==> src/rtl/tetron_pkg.sv <==
// Shared definitions for the tetromino rotation shaper: piece ids, rotation
// directions, FSM states and the wall-kick candidate table.
package tetron_pkg;

  localparam int OFS_W_DEF = 5;

  localparam logic [2:0] PC_I    = 3'd0;
  localparam logic [2:0] PC_O    = 3'd1;
  localparam logic [2:0] PC_T    = 3'd2;
  localparam logic [2:0] PC_S    = 3'd3;
  localparam logic [2:0] PC_Z    = 3'd4;
  localparam logic [2:0] PC_J    = 3'd5;
  localparam logic [2:0] PC_L    = 3'd6;
  localparam logic [2:0] PC_NONE = 3'd7;

  localparam logic ROT_CW  = 1'b0;
  localparam logic ROT_CCW = 1'b1;

  typedef enum logic [1:0] {
    ST_IDLE,
    ST_LOOKUP,
    ST_QUERY
  } state_t;

  // Kick candidates (v,h) in the order they are tried.
  localparam int KICK_V [4] = '{0,  0, 0, -1};
  localparam int KICK_H [4] = '{0, -1, 1,  0};

endpackage

==> src/rtl/tetron_shape_rom.sv <==
// Combinational shape table: (piece, rotation) -> four (v,h) block offsets,
// blk1 in the LSBs. S uses a fixed table; other pieces rotate about blk1.
module tetron_shape_rom
  import tetron_pkg::*;
#(
  parameter int OFS_W = OFS_W_DEF
) (
  input  logic [2:0]         piece,
  input  logic [1:0]         rot,
  output logic [4*OFS_W-1:0] voffset,
  output logic [4*OFS_W-1:0] hoffset
);

  int  bv [4];
  int  bh [4];
  int  tmp;
  logic spin;

  always_comb begin
    bv   = '{0, 0, 0, 0};
    bh   = '{0, 0, 0, 0};
    tmp  = 0;
    spin = 1'b1;
    voffset = '0;
    hoffset = '0;
    case (piece)
      PC_I: begin bv = '{0, 0, 0, 0};  bh = '{0, -1, 1, 2};  end
      PC_O: begin bv = '{0, 0, 1, 1};  bh = '{0, 1, 0, 1};   spin = 1'b0; end
      PC_T: begin bv = '{0, 0, 0, -1}; bh = '{0, -1, 1, 0};  end
      PC_Z: begin bv = '{0, -1, 0, 1}; bh = '{0, 0, 1, 1};   end
      PC_J: begin bv = '{0, 0, 0, -1}; bh = '{0, -1, 1, -1}; end
      PC_L: begin bv = '{0, 0, 0, -1}; bh = '{0, -1, 1, 1};  end
      PC_S: begin
        spin = 1'b0;
        case (rot)
          2'd0:    begin bv = '{0, -1, 0, 1};  bh = '{0, 0, -1, -1}; end
          2'd1:    begin bv = '{0, -1, -1, 0}; bh = '{0, -1, 0, 1};  end
          2'd2:    begin bv = '{0, -1, 0, 1};  bh = '{1, 1, 0, 0};   end
          default: begin bv = '{1, 0, 0, 1};   bh = '{0, -1, 0, 1};  end
        endcase
      end
      default: spin = 1'b0;
    endcase
    // Clockwise quarter turn maps (v,h) to (h,-v); apply it rot times.
    for (int r = 0; r < 3; r++) begin
      if (spin && (r < int'(rot))) begin
        for (int b = 0; b < 4; b++) begin
          tmp   = bv[b];
          bv[b] = bh[b];
          bh[b] = -tmp;
        end
      end
    end
    for (int b = 0; b < 4; b++) begin
      voffset[b*OFS_W +: OFS_W] = OFS_W'(bv[b]);
      hoffset[b*OFS_W +: OFS_W] = OFS_W'(bh[b]);
    end
  end

endmodule

==> src/rtl/tetron_rot_shaper.sv <==
// Tetromino rotation shaper: holds piece/rotation, drives block offsets and
// runs rotate requests through the board collision-check handshake.
// Build option: define TETRON_KICK_EN to try KICK_TRIES wall-kick candidates.
module tetron_rot_shaper
  import tetron_pkg::*;
#(
  parameter int OFS_W      = OFS_W_DEF,
  parameter int KICK_TRIES = 4
) (
  input  logic                 clk,
  input  logic                 rst,
  input  logic                 active,
  input  logic [2:0]           piece_id,
  input  logic                 spawn,
  input  logic                 rot_req,
  input  logic                 rot_dir,
  output logic                 rot_busy,
  output logic                 rot_done,
  output logic                 rot_ok,
  output logic                 chk_req,
  output logic [4*OFS_W-1:0]   chk_voffset,
  output logic [4*OFS_W-1:0]   chk_hoffset,
  input  logic                 chk_resp_valid,
  input  logic                 chk_collide,
  output logic [4*OFS_W-1:0]   blk_voffset,
  output logic [4*OFS_W-1:0]   blk_hoffset,
  output logic [1:0]           rotation
);

`ifdef TETRON_KICK_EN
  localparam bit KICK_EN = 1'b1;
`else
  localparam bit KICK_EN = 1'b0;
`endif
  localparam int TRIES = !KICK_EN ? 1 :
                         (KICK_TRIES > 4) ? 4 : (KICK_TRIES < 1) ? 1 : KICK_TRIES;
  localparam logic [1:0] LAST_KICK = 2'(TRIES - 1);
  localparam int VW = 4 * OFS_W;

  function automatic logic signed [VW-1:0] add_kick(input logic signed [VW-1:0] ofs,
                                                   input int delta);
    logic signed [VW-1:0] res;
    res = ofs;
    for (int b = 0; b < 4; b++)
      res[b*OFS_W +: OFS_W] = ofs[b*OFS_W +: OFS_W] + OFS_W'(delta);
    return res;
  endfunction

  state_t               state, state_nxt;
  logic [2:0]           piece_q;
  logic [1:0]           rotation_q, new_rot, kidx, kick_sel;
  logic                 done_q, ok_q;
  logic                 accept, load_cand, adv_kick, commit, reject;
  logic [2:0]           rom_piece;
  logic [1:0]           rom_rot;
  logic signed [VW-1:0] rom_v, rom_h, cand_v, cand_h, blk_v, blk_h;

  // Spawn addresses the new piece at rotation 0; otherwise the pending rotation.
  assign rom_piece = spawn ? piece_id : piece_q;
  assign rom_rot   = spawn ? 2'd0 : new_rot;
  assign kick_sel  = adv_kick ? kidx + 2'd1 : kidx;

  tetron_shape_rom #(.OFS_W(OFS_W)) u_rom (
    .piece   (rom_piece),
    .rot     (rom_rot),
    .voffset (rom_v),
    .hoffset (rom_h)
  );

  always_comb begin
    state_nxt = state;
    accept    = 1'b0;
    load_cand = 1'b0;
    adv_kick  = 1'b0;
    commit    = 1'b0;
    reject    = 1'b0;
    if (!active || spawn) begin
      state_nxt = ST_IDLE;
    end else begin
      case (state)
        ST_IDLE: if (rot_req) begin
          accept    = 1'b1;
          state_nxt = ST_LOOKUP;
        end
        ST_LOOKUP: begin
          load_cand = 1'b1;
          state_nxt = ST_QUERY;
        end
        ST_QUERY: if (chk_resp_valid) begin
          if (!chk_collide) begin
            commit    = 1'b1;
            state_nxt = ST_IDLE;
          end else if (kidx == LAST_KICK) begin
            reject    = 1'b1;
            state_nxt = ST_IDLE;
          end else begin
            adv_kick  = 1'b1;
          end
        end
        default: state_nxt = ST_IDLE;
      endcase
    end
  end

  always_ff @(posedge clk) begin
    if (rst) begin
      state      <= ST_IDLE;
      piece_q    <= PC_NONE;
      rotation_q <= 2'd0;
      new_rot    <= 2'd0;
      kidx       <= 2'd0;
      done_q     <= 1'b0;
      ok_q       <= 1'b0;
      blk_v      <= '0;
      blk_h      <= '0;
    end else begin
      state  <= state_nxt;
      done_q <= commit | reject;
      ok_q   <= commit;
      if (spawn) begin
        piece_q    <= piece_id;
        rotation_q <= 2'd0;
        kidx       <= 2'd0;
        blk_v      <= rom_v;
        blk_h      <= rom_h;
      end else if (commit) begin
        rotation_q <= new_rot;
        blk_v      <= cand_v;
        blk_h      <= cand_h;
      end
      if (accept) begin
        case (rot_dir)
          ROT_CW:  new_rot <= rotation_q + 2'd1;
          ROT_CCW: new_rot <= rotation_q - 2'd1;
          default: new_rot <= rotation_q;
        endcase
        kidx <= 2'd0;
      end else if (adv_kick) begin
        kidx <= kick_sel;
      end
    end
  end

  // Candidate offsets are only observable while chk_req is high, so no reset.
  always_ff @(posedge clk) begin
    if (load_cand || adv_kick) begin
      cand_v <= add_kick(rom_v, KICK_V[kick_sel]);
      cand_h <= add_kick(rom_h, KICK_H[kick_sel]);
    end
  end

  assign rot_busy    = active && (state != ST_IDLE);
  assign rot_done    = active && done_q;
  assign rot_ok      = active && ok_q;
  assign chk_req     = active && (state == ST_QUERY);
  assign chk_voffset = chk_req ? cand_v : '0;
  assign chk_hoffset = chk_req ? cand_h : '0;
  assign blk_voffset = active ? blk_v : '0;
  assign blk_hoffset = active ? blk_h : '0;
  assign rotation    = active ? rotation_q : 2'd0;

endmodule
==> config.mk <==
export PLATFORM = ihp-sg13g2
export DESIGN_NAME = tetron_rot_shaper
export DESIGN_NICKNAME = d
export VERILOG_FILES = /design/src/rtl/tetron_pkg.sv /design/src/rtl/tetron_shape_rom.sv /design/src/rtl/tetron_rot_shaper.sv
export SDC_FILE = /design/constraint.sdc
export NUM_CORES = 1
export LEC_CHECK = 0
export ABC_CLOCK_PERIOD_IN_PS = 1760
export BUFFER_PORTS_ARGS = -buffer_cell sg13g2_buf_2
export CELL_PAD_IN_SITES_DETAIL_PLACEMENT = 1
export CELL_PAD_IN_SITES_GLOBAL_PLACEMENT = 1
export CORE_ASPECT_RATIO = 1.25
export CORE_UTILIZATION = 40
export CTS_CLUSTER_SIZE = 8
export DETAILED_ROUTE_END_ITERATION = 16
export GPL_TIMING_DRIVEN = 0
export PLACE_DENSITY = 0.77
export SYNTH_ARGS = -nofsm -noshare
export SYNTH_HDL_FRONTEND = slang
export SYNTH_SLANG_ARGS = --single-unit
==> constraint.sdc <==
create_clock -name clk -period 1.76 [get_ports clk]
set_clock_uncertainty 0.2 [all_clocks]
set_input_delay 0.088 -clock clk [delete_from_list [all_inputs] [get_ports clk]]
set_output_delay 0.088 -clock clk [all_outputs]
set_load 0.02 [all_outputs]
**After elaboration in Yosys (flattened, before gate mapping)**

Cells that the tools add are included.

- Input bits: 11
- Word-level logic and storage cells: 134
- Register bits: 93
- Output and inout port bits: 86

- Reductions and logical operators: 24
- Magnitude comparators: 4
- Bitwise operators: 3
- Equal/unequal tests: 13
- Add/sub/neg operators: 23
- Muxes and demuxes: 56

Operator list:

| cell | count |
|---|---|
| case mux 97 bit (7 select lines) | 1 |
| two-way mux 101 bit | 6 |
| case mux 97 bit (2 select lines) | 2 |
| case mux 97 bit (4 select lines) | 1 |
| negation 32 bit | 9 |
| two-way mux 20 bit | 8 |
| binary-select mux 32 bit (select 2 bit) | 2 |
| adder 5 bit | 8 |
| two-way mux 1 bit | 20 |
| two-way mux 5 bit | 4 |
| two-way mux 2 bit | 9 |
| negation 5 bit | 3 |
| equality test 3 bit (second input constant) | 3 |
| OR reduction 2 bit | 4 |
| logical AND 1 bit | 7 |
| equality test 3 x 2 -> 1 bit (second input constant) | 2 |
| logical NOT 2 bit | 3 |
| case mux 2 bit (3 select lines) | 1 |
| nonzero test 2 bit | 3 |
| OR reduction 5 bit | 1 |
| adder 2 x 1 -> 2 bit (second input constant) | 2 |
| equality test 2 x 1 -> 1 bit (second input constant) | 2 |
| equality test 2 bit (second input constant) | 2 |
| less-than comparator 1 x 2 -> 1 bit (first input constant) | 2 |
| other kinds (16) | 18 |

**Depth between registers and ports, before layout**

Gate-level depths: netlist of the first run.

- Depth after elaboration: 12
- Gate-level depth with buffers: 10

**Cells and area by module**

From an unflattened synthesis of the first run, not the netlist that was laid out.

- Cell total of the unflattened synthesis: 878
- Area, all modules: 12,459.3 sq um

By module, submodules not included:

| module | cells each | times used | area each (sq um) |
|---|---|---|---|
| tetron_rot_shaper | 765 | 1 | 11,363.6 |
| tetron_shape_rom | 113 | 1 | 1,095.7 |

**Worst setup path after synthesis of the first run**

OpenSTA, ideal clock, no wires.

- Path type: register -> register
- From: reg state[1]
- To: reg cand_v[19]
- Arrival time: 1.132 ns
- Path slack: 0.306 ns
- Stages on the path, launching flop included: 10
- Period minus slack after synthesis: 1.454 ns
- Path buffers: 2
- Data required time: 1.438 ns
- Cells stage by stage: dfrbpq_1 > nor2b_2 > and4_1 > buf_2 > nand2b_1 > a21o_1 > buf_4 > nor2_1 > a21o_1 > mux2_1

- Longest elaborated chain between the ends: 9
- Elaborated cells between the ends (all ways): 14
- Classes of those cells: add/sub (1); order compare (1); eq/ne (2); mux (8); bitwise (1); reduce/logical (1)

RTL lines:

| item | RTL line | source |
|---|---|---|
| from (decl) | tetron_rot_shaper.sv:49 | `state_t state, state_nxt;` |
| from (signal assigned) | tetron_rot_shaper.sv:117 | `state <= state_nxt;` |
| equality test 2 bit | tetron_rot_shaper.sv:80 | `case (state)` |
| two-way mux 1 bit | tetron_rot_shaper.sv:80 |  |
| two-way mux 1 bit | tetron_rot_shaper.sv:77 | `if (!active \|\| spawn) begin` |
| two-way mux 2 bit | tetron_rot_shaper.sv:61 | `assign kick_sel = adv_kick ? kidx + 2'd1 : kidx;` |
| NOT 2 -> 3 bit (not written as such) | tetron_rot_shaper.sv:147 | `cand_v <= add_kick(rom_v, KICK_V[kick_sel]);` |
| greater-or-equal comparator 3 bit (not written as such) / binary-select mux 32 bit (select 2 bit) (equally long branches) | tetron_rot_shaper.sv:147 |  |
| two-way mux 5 bit (not written as such) (2 in a row) | tetron_rot_shaper.sv:147 |  |
| adder 5 bit | tetron_rot_shaper.sv:45 | `res[b*OFS_W +: OFS_W] = ofs[b*OFS_W +: OFS_W] + OFS_W'(delta);` |
| to (signal assigned) | tetron_rot_shaper.sv:147 |  |
| to (decl) | tetron_rot_shaper.sv:56 | `logic signed [VW-1:0] rom_v, rom_h, cand_v, cand_h, blk_v, blk_h;` |

Several ways; a longest one is shown, not always the timed one.
A chain may end at the register's enable or synchronous reset.

**Worst setup path in the final report of the first run**

- From: reg new_rot[1]
- To: reg cand_v[19]

- Longest elaborated chain between the ends: 10
- Elaborated cells between the ends (all ways): 23
- Classes of those cells: add/sub (3); order compare (3); eq/ne (2); mux (10); reduce/logical (5)

RTL lines:

| item | RTL line | source |
|---|---|---|
| from (decl) | tetron_rot_shaper.sv:51 | `logic [1:0] rotation_q, new_rot, kidx, kick_sel;` |
| from (signal assigned) | tetron_rot_shaper.sv:133 | `ROT_CW: new_rot <= rotation_q + 2'd1;` |
| from (signal assigned) | tetron_rot_shaper.sv:134 | `ROT_CCW: new_rot <= rotation_q - 2'd1;` |
| from (signal assigned) | tetron_rot_shaper.sv:135 | `default: new_rot <= rotation_q;` |
| two-way mux 2 bit (*) | tetron_rot_shaper.sv:60 | `assign rom_rot = spawn ? 2'd0 : new_rot;` |
| equality test 2 bit / logical NOT 2 bit (equally long branches) | tetron_shape_rom.sv:35 | `case (rot)` |
| OR reduction 2 bit (no source line) | -- |  |
| case mux 97 bit (2 select lines) | tetron_shape_rom.sv:35 |  |
| case mux 97 bit (4 select lines) | tetron_shape_rom.sv:26 | `case (piece)` |
| negation 32 bit / two-way mux 101 bit (equally long branches) | tetron_shape_rom.sv:50, tetron_shape_rom.sv:46 |  |
| two-way mux 101 bit / negation 32 bit (equally long branches) | tetron_shape_rom.sv:46, tetron_shape_rom.sv:50 |  |
| two-way mux 101 bit | tetron_shape_rom.sv:46 | `if (spin && (r < int'(rot))) begin` |
| two-way mux 101 bit (*) | tetron_shape_rom.sv:46 |  |
| adder 5 bit (*) | tetron_rot_shaper.sv:45 |  |

Every way passes the cells marked *; elsewhere a longest branch is shown, timed or not.

==> impl_metrics.ini, run 1 <==
[route]
vias = 3725
drtIter0Drc = 212
routedWlPerCell_microns = 28.0
vias_per_cell = 5.54
drtPass1Iterations = 5
drcViolationCount = 0
drt-total-wl_microns = 18800
antenna_left = 0

[synthesis]
syn-cell-area_sq_mm = 0.00668
synthDistinctLibCells = 33
synthesis.instances = 470
ys_warn_count = 1
synth_area_per_cell_sq_um = 14.2
ys_seq_elements = 55
seq_area_frac_synth_pct = 40.4

[cts]
clock_sinks = 55
cts.clk_slew.worst_paths_ns = 0.03
root_buffer = buf_8
numCtsBuffers = 9
htreeDepth = 3
clk_latency_ns = 0.18
cts_tree = done
clockBufferDepth = 2

[place]
dp.cells = 644
gp_congestion = 0.467
port_buffers = 93
dp_hpwl_microns = 15200

[worst_setup_path]
worst_ep_arrival_time_ns = 1.61
cp_max_fo = 8
crit_chain = buf_4, buf_4, nor4_1, or2_1, o21ai_1, a221oi_1, a221oi_1, a21o_1, mux2_1
path_class = flop to flop
cp-end-kind = flop
start_kind = flop
cp_slowest_cell = a221oi_1
cpPeakStageDelay_ns = 0.22
crit_required_ns = 1.62

[layout]
multi_input_area_sq_mm = 0.00323
fillCellCount = 1196
regArea_sq_mm = 0.00270
areaGrowthSynthToFinish_pct = 29.7
final_cell_mix = buf_2 (104), buf_1 (83), tiehi (55), nand2_1 (53), and2_1 (53)
drive_gt1_share_pct = 23.1
antenna_cells = 0
nets = 684
final_common_cell = buf_2
fin_cells = 672

[global_route]
grt_overflow = 0
antenna_found_initial = 0
gr-usage-all-layers_pct = 9.34
grt_first_pass_wirelength_microns = 27600
grt_pass1_vias = 3834
grt_max_degree = 9

[timing]
finalSetupViolations = 0
setup_tns_ns = 0
final-max-slew-violation-count = 0
finalHoldViolations = 0
fmax_ghz = 0.573
worst_slew_pin_slew_ns = 0.264
min_period_over_period_pct = 99.1
drv_fanout = 0
relSlewSlack_pct = 89.5
rsz0062_at_grt = yes
timing.final.crit_period_ns = 1.74

[run]
maxCapViolCount = 0

[die]
num_io_pins = 97
start_util_pct = 41.4
die_width_microns = 151
taps = 0
die_area_sq_mm = 0.0270
fp.coreArea_sq_mm = 0.0161
die_y_microns = 179
rows = 37

[power]
leakage_nw = 443
ir_drop_mv = 4.52
p_per_area_mw_per_mm2 = 339

[hold_path]
hold_class = input port to flop

[status]
outcome = finished, final reports clean
[cell usage after synthesis]
library cell / number / share of area [%]
mux2_1: 11 / 3.0
xor2_1: 5 / 1.1
nor2_1: 32 / 3.5
nor4_1: 2 / 0.33
or2_1: 7 / 0.95
buf_8: 4 / 1.4
nor3_1: 7 / 0.95
buf_1: 59 / 6.4
xnor2_1: 12 / 2.6
nand4_1: 3 / 0.49
nor2b_1: 11 / 1.5
nand2b_2: 2 / 0.43
and2_1: 55 / 7.5
buf_4: 7 / 1.5
a21oi_1: 37 / 5.0
o21ai_1: 28 / 3.8
buf_16: 1 / 0.68
a221oi_1: 8 / 1.7
dfrbpq_1: 55 / 40
and4_1: 1 / 0.22
and3_1: 6 / 1.1
a21o_1: 11 / 2.1
or3_1: 1 / 0.19
nand3b_1: 2 / 0.38
a21oi_2: 1 / 0.22
buf_2: 5 / 0.68
nand3_1: 4 / 0.54
nand2b_1: 10 / 1.4
nand2_1: 53 / 5.8
nor2b_2: 5 / 0.95
tiehi: 1 / 0.11
a22oi_1: 14 / 2.3
inv_1: 10 / 0.82
[state kept, by name, summed over array words and instances, names as in the netlist]
signal	count
rotation_q	2
piece_q	3
cand_v	9
new_rot	2
done_q	1
cand_h	12
blk_h	12
kidx	2
state	2
ok_q	1
blk_v	9
[worst max-delay path, delay by kind of cell (launching register included)]
family | cells | cell delay, ns
buf+inv | 2 | 0.18
mux | 1 | 0.11
flops | 1 | 0.17
compound gates | 4 | 0.61
simple gates | 2 | 0.36
[cell type report]
| type | count | area share (%) |
|---|---|---|
| Sequential cell | 55 | 31.2 |
| Multi-Input combinational cell | 328 | 37.3 |
| Buffer | 75 | 8.26 |
| Clock buffer | 9 | 2.45 |
| Clock inverter | 1 | 0.0629 |
| Inverter | 10 | 0.629 |
| Timing Repair Buffer | 139 | 15.5 |
| Tie cell | 55 | 4.61 |
[metrics by stage]
stage	hold WS (ns)	instance area, sq um	utilization, %	power [mW]	setup WS [ns]
after floorplan	0.00248	7070	-	2.10	0.306
after global placement	0.0846	7910	49.1	2.19	0.128
after detailed placement	0.0893	8110	50.3	2.21	-0.272
after CTS	0.0130	8370	52.0	2.91	0.00181
after global routing	0.0144	8650	53.7	3.04	-0.0731
final	0.0129	8650	53.7	2.93	0.0151
[cell families (layout without fill, tap and decap cells)]
group           after synthesis  after routing  share of synthesized area, %
simple gates                201            201                          26.2
compound gates               99             99                          15.2
buf+inv                      86            234                          11.5
flops                        55             55                          40.4
xor+xnor                     17             17                          3.70
mux                          11             11                          2.99
other cells                   1             55                         0.109
[routing by layer]
| layer | vias up | wire [microns] | global-route usage [%] |
|---|---|---|---|
| Metal3 | 90 | 7670 | 13.7 |
| Metal5 | - | 0 | 0 |
| Metal2 | 1719 | 10500 | 24.8 |
| Metal1 | 1916 | - | - |
| Metal4 | 0 | 659 | 0 |
[where the power goes]
part	switching (mW)	total, mW	internal (mW)
clock network	0.317	0.696	0.379
registers	0.0399	1.84	1.80
logic	0.214	0.393	0.179
total	0.571	2.93	2.36
[worst paths after layout]
check,cells past startpoint,endpoint,start,slack [ns]
hold / removal,2,piece_q[2]$_SDFF_PP1_,rst,0.01
hold reg to reg,2,blk_v[11]$_SDFFE_PP0P_,blk_v[11]$_SDFFE_PP0P_,0.10
setup / recovery,9,cand_v[19]$_DFFE_PP_,new_rot[1]$_SDFFE_PP0P_,0.02
setup reg to reg,9,cand_v[19]$_DFFE_PP_,new_rot[1]$_SDFFE_PP0P_,0.02
[repair_timing]
item	in CTS	in global routing
resized for setup	9	32
pin swaps	2	10
setup endpoints to repair	26	64
setup buffers	0	17
endpoints found under the hold margin	2	0
hold buffers	2	0
Note: power is estimated with default switching activity, not from simulation.
==> run 2, diff against run 1 <==
--- a/config.mk
+++ b/config.mk
@@ -6,7 +6,7 @@
 export NUM_CORES = 1
 export LEC_CHECK = 0
 export ABC_CLOCK_PERIOD_IN_PS = 1760
-export BUFFER_PORTS_ARGS = -buffer_cell sg13g2_buf_2
+export BUFFER_PORTS_ARGS = -buffer_cell sg13g2_buf_1
 export CELL_PAD_IN_SITES_DETAIL_PLACEMENT = 1
 export CELL_PAD_IN_SITES_GLOBAL_PLACEMENT = 1
 export CORE_ASPECT_RATIO = 1.25
==> run 2 against run 1 <==
  * Register-to-register slack gained 0.06 ns
  * Non-clock buffer count shrank 7
  * First-iteration DRC count grew 2.4%
  * Largest cell class unchanged
  * Worst setup slack gained 0.058 ns
==> impl_metrics.ini, run 2 (synthesized netlist as in run 1, its figures left out) <==
[status]
outcome = finished, final reports clean

[worst_setup_path]
cp-end-kind = flop
worst_ep_arrival_time_ns = 1.55
crit_chain = buf_8, buf_2, buf_4, buf_1, nor2b_1, a221oi_1, o21ai_1, a221oi_1, nor2b_2, o21ai_1, a21o_1
cpPeakStageDelay_ns = 0.24
cp_max_fo = 8
cp_slowest_cell = a221oi_1
path_class = input port to flop
crit_required_ns = 1.63
start_kind = input port

[timing]
timing.final.crit_period_ns = 1.69
finalSetupViolations = 0
finalHoldViolations = 0
rsz0062_at_grt = yes
worst_slew_pin_slew_ns = 0.291
fmax_ghz = 0.593
final-max-slew-violation-count = 0
drv_fanout = 0
min_period_over_period_pct = 95.9
worst_slack_ns = 0.0730
relSlewSlack_pct = 88.4

[cts]
clk_latency_ns = 0.18
root_buffer = buf_8
cts.clk_slew.worst_paths_ns = 0.03
numCtsBuffers = 9
clockBufferDepth = 2
clock_sinks = 55
cts_tree = done
htreeDepth = 3

[die]
rows = 37
fp.coreArea_sq_mm = 0.0161
num_io_pins = 97
taps = 0
start_util_pct = 41.4
die_area_sq_mm = 0.0270
die_y_microns = 179
die_width_microns = 151

[route]
drtPass1Iterations = 4
routedWlPerCell_microns = 27.7
vias = 3660
vias_per_cell = 5.50
antenna_left = 0
drt-total-wl_microns = 18400
drcViolationCount = 0
drtIter0Drc = 217

[layout]
areaGrowthSynthToFinish_pct = 26.3
final_common_cell = buf_1
final_area_sq_mm = 0.00843
antenna_cells = 0
drive_gt1_share_pct = 9.47
final_cell_mix = buf_1 (166), tiehi (55), nand2_1 (53), and2_1 (53), dfrbpq_1 (53)
nets = 677
reg_top3 = blk_h: 12 flops, cand_h: 12 flops

[run]
maxCapViolCount = 0

[place]
port_buffers = 93
placed_cell_area_sq_mm = 0.00794
dp_hpwl_microns = 15100
post-place-ws_ns = -0.277
gp_congestion = 0.482

[global_route]
antenna_found_initial = 0
use_metal4_pct = 0.269
grtUsagemetal3_pct = 13.6
gr-usage-all-layers_pct = 9.41
grt_max_degree = 9
grt.busiest_layer = Metal2
grt_first_pass_wirelength_microns = 28000
grtUsagemetal2_pct = 25.0
grt_pass1_vias = 3868
grt_overflow = 0

[power]
p_per_area_mw_per_mm2 = 347
ir_drop_mv = 6.98
leakage_nw = 450

[hold_path]
hold_class = input port to flop
==> run 2: cell count changes in the layout (fill, tap and decap cells not counted), sizes merged <==
cell,before,now
dlygate4sd3,2,3
buf,221,213
==> run 2: per-layer routing <==
layer   vias up  share of wire (%)  wire length (microns)
Metal1     1899                  -                      -
Metal2     1677                 55                  10100
Metal3       84                 41                   7600
Metal4        0                3.5                    649
Metal5        -                  0                      0
==> run 2: repair_timing <==
item | CTS | global route
setup buffers | 0 | 9
endpoints found under the hold margin | 4 | 0
setup endpoints to repair | 31 | 50
hold buffers | 3 | 0
resized for setup | 12 | 30
pin swaps | 1 | 10
==> run 2: layout make-up <==
| type | count | area, sq um |
|---|---|---|
| clock buffers | 9 | 212 |
| plain buffers | 75 | 717 |
| tie cells | 55 | 399 |
| inverters | 10 | 54.4 |
| repair buffers | 132 | 1120 |
| fillers | 1212 | 7680 |
| flip-flops and latches | 55 | 2700 |
| multi-input cells | 328 | 3230 |
| clock inverters | 1 | 5.44 |
==> run 2: final timing paths <==
check	startpoint	end	slack, ns	depth (start not counted)
worst max-delay path	spawn	cand_h[19]$_DFFE_PP_	0.07	11
worst min-delay path	rot_req	state[0]$_SDFFE_PP0P_	0.009	4
worst max register to register	piece_q[2]$_SDFF_PP1_	cand_h[19]$_DFFE_PP_	0.08	10
worst min register to register	blk_v[11]$_SDFFE_PP0P_	blk_v[11]$_SDFFE_PP0P_	0.10	2
==> run 2: power by group <==
group / internal [mW] / switching [mW] / total [mW]
Combinational: 0.167 / 0.209 / 0.376
Clock: 0.379 / 0.325 / 0.704
Sequential: 1.80 / 0.0408 / 1.84
==> run 2: worst max-delay path, delay by kind of cell <==
| family | cells | cell delay [ns] |
|---|---|---|
| AOI/OAI and AO/OA | 5 | 0.71 |
| buffers and inverters | 4 | 0.48 |
| and+or+nand+nor | 2 | 0.26 |
==> run 2: metrics by stage <==
step | util [%] | total power [mW] | instances | TNS, ns | hold WS, ns
CTS | 51.1 | 2.91 | 657 | 0 | 0.00204
floorplan | - | 2.10 | 524 | 0 | 0.00248
global route | 52.3 | 3.03 | 665 | -0.0175 | 0.0179
global placement | 48.1 | 2.18 | 617 | 0 | 0.0844
detailed placement | 49.3 | 2.21 | 644 | -6.71 | 0.0919
finish | 52.3 | 2.92 | 665 | 0 | 0.00906
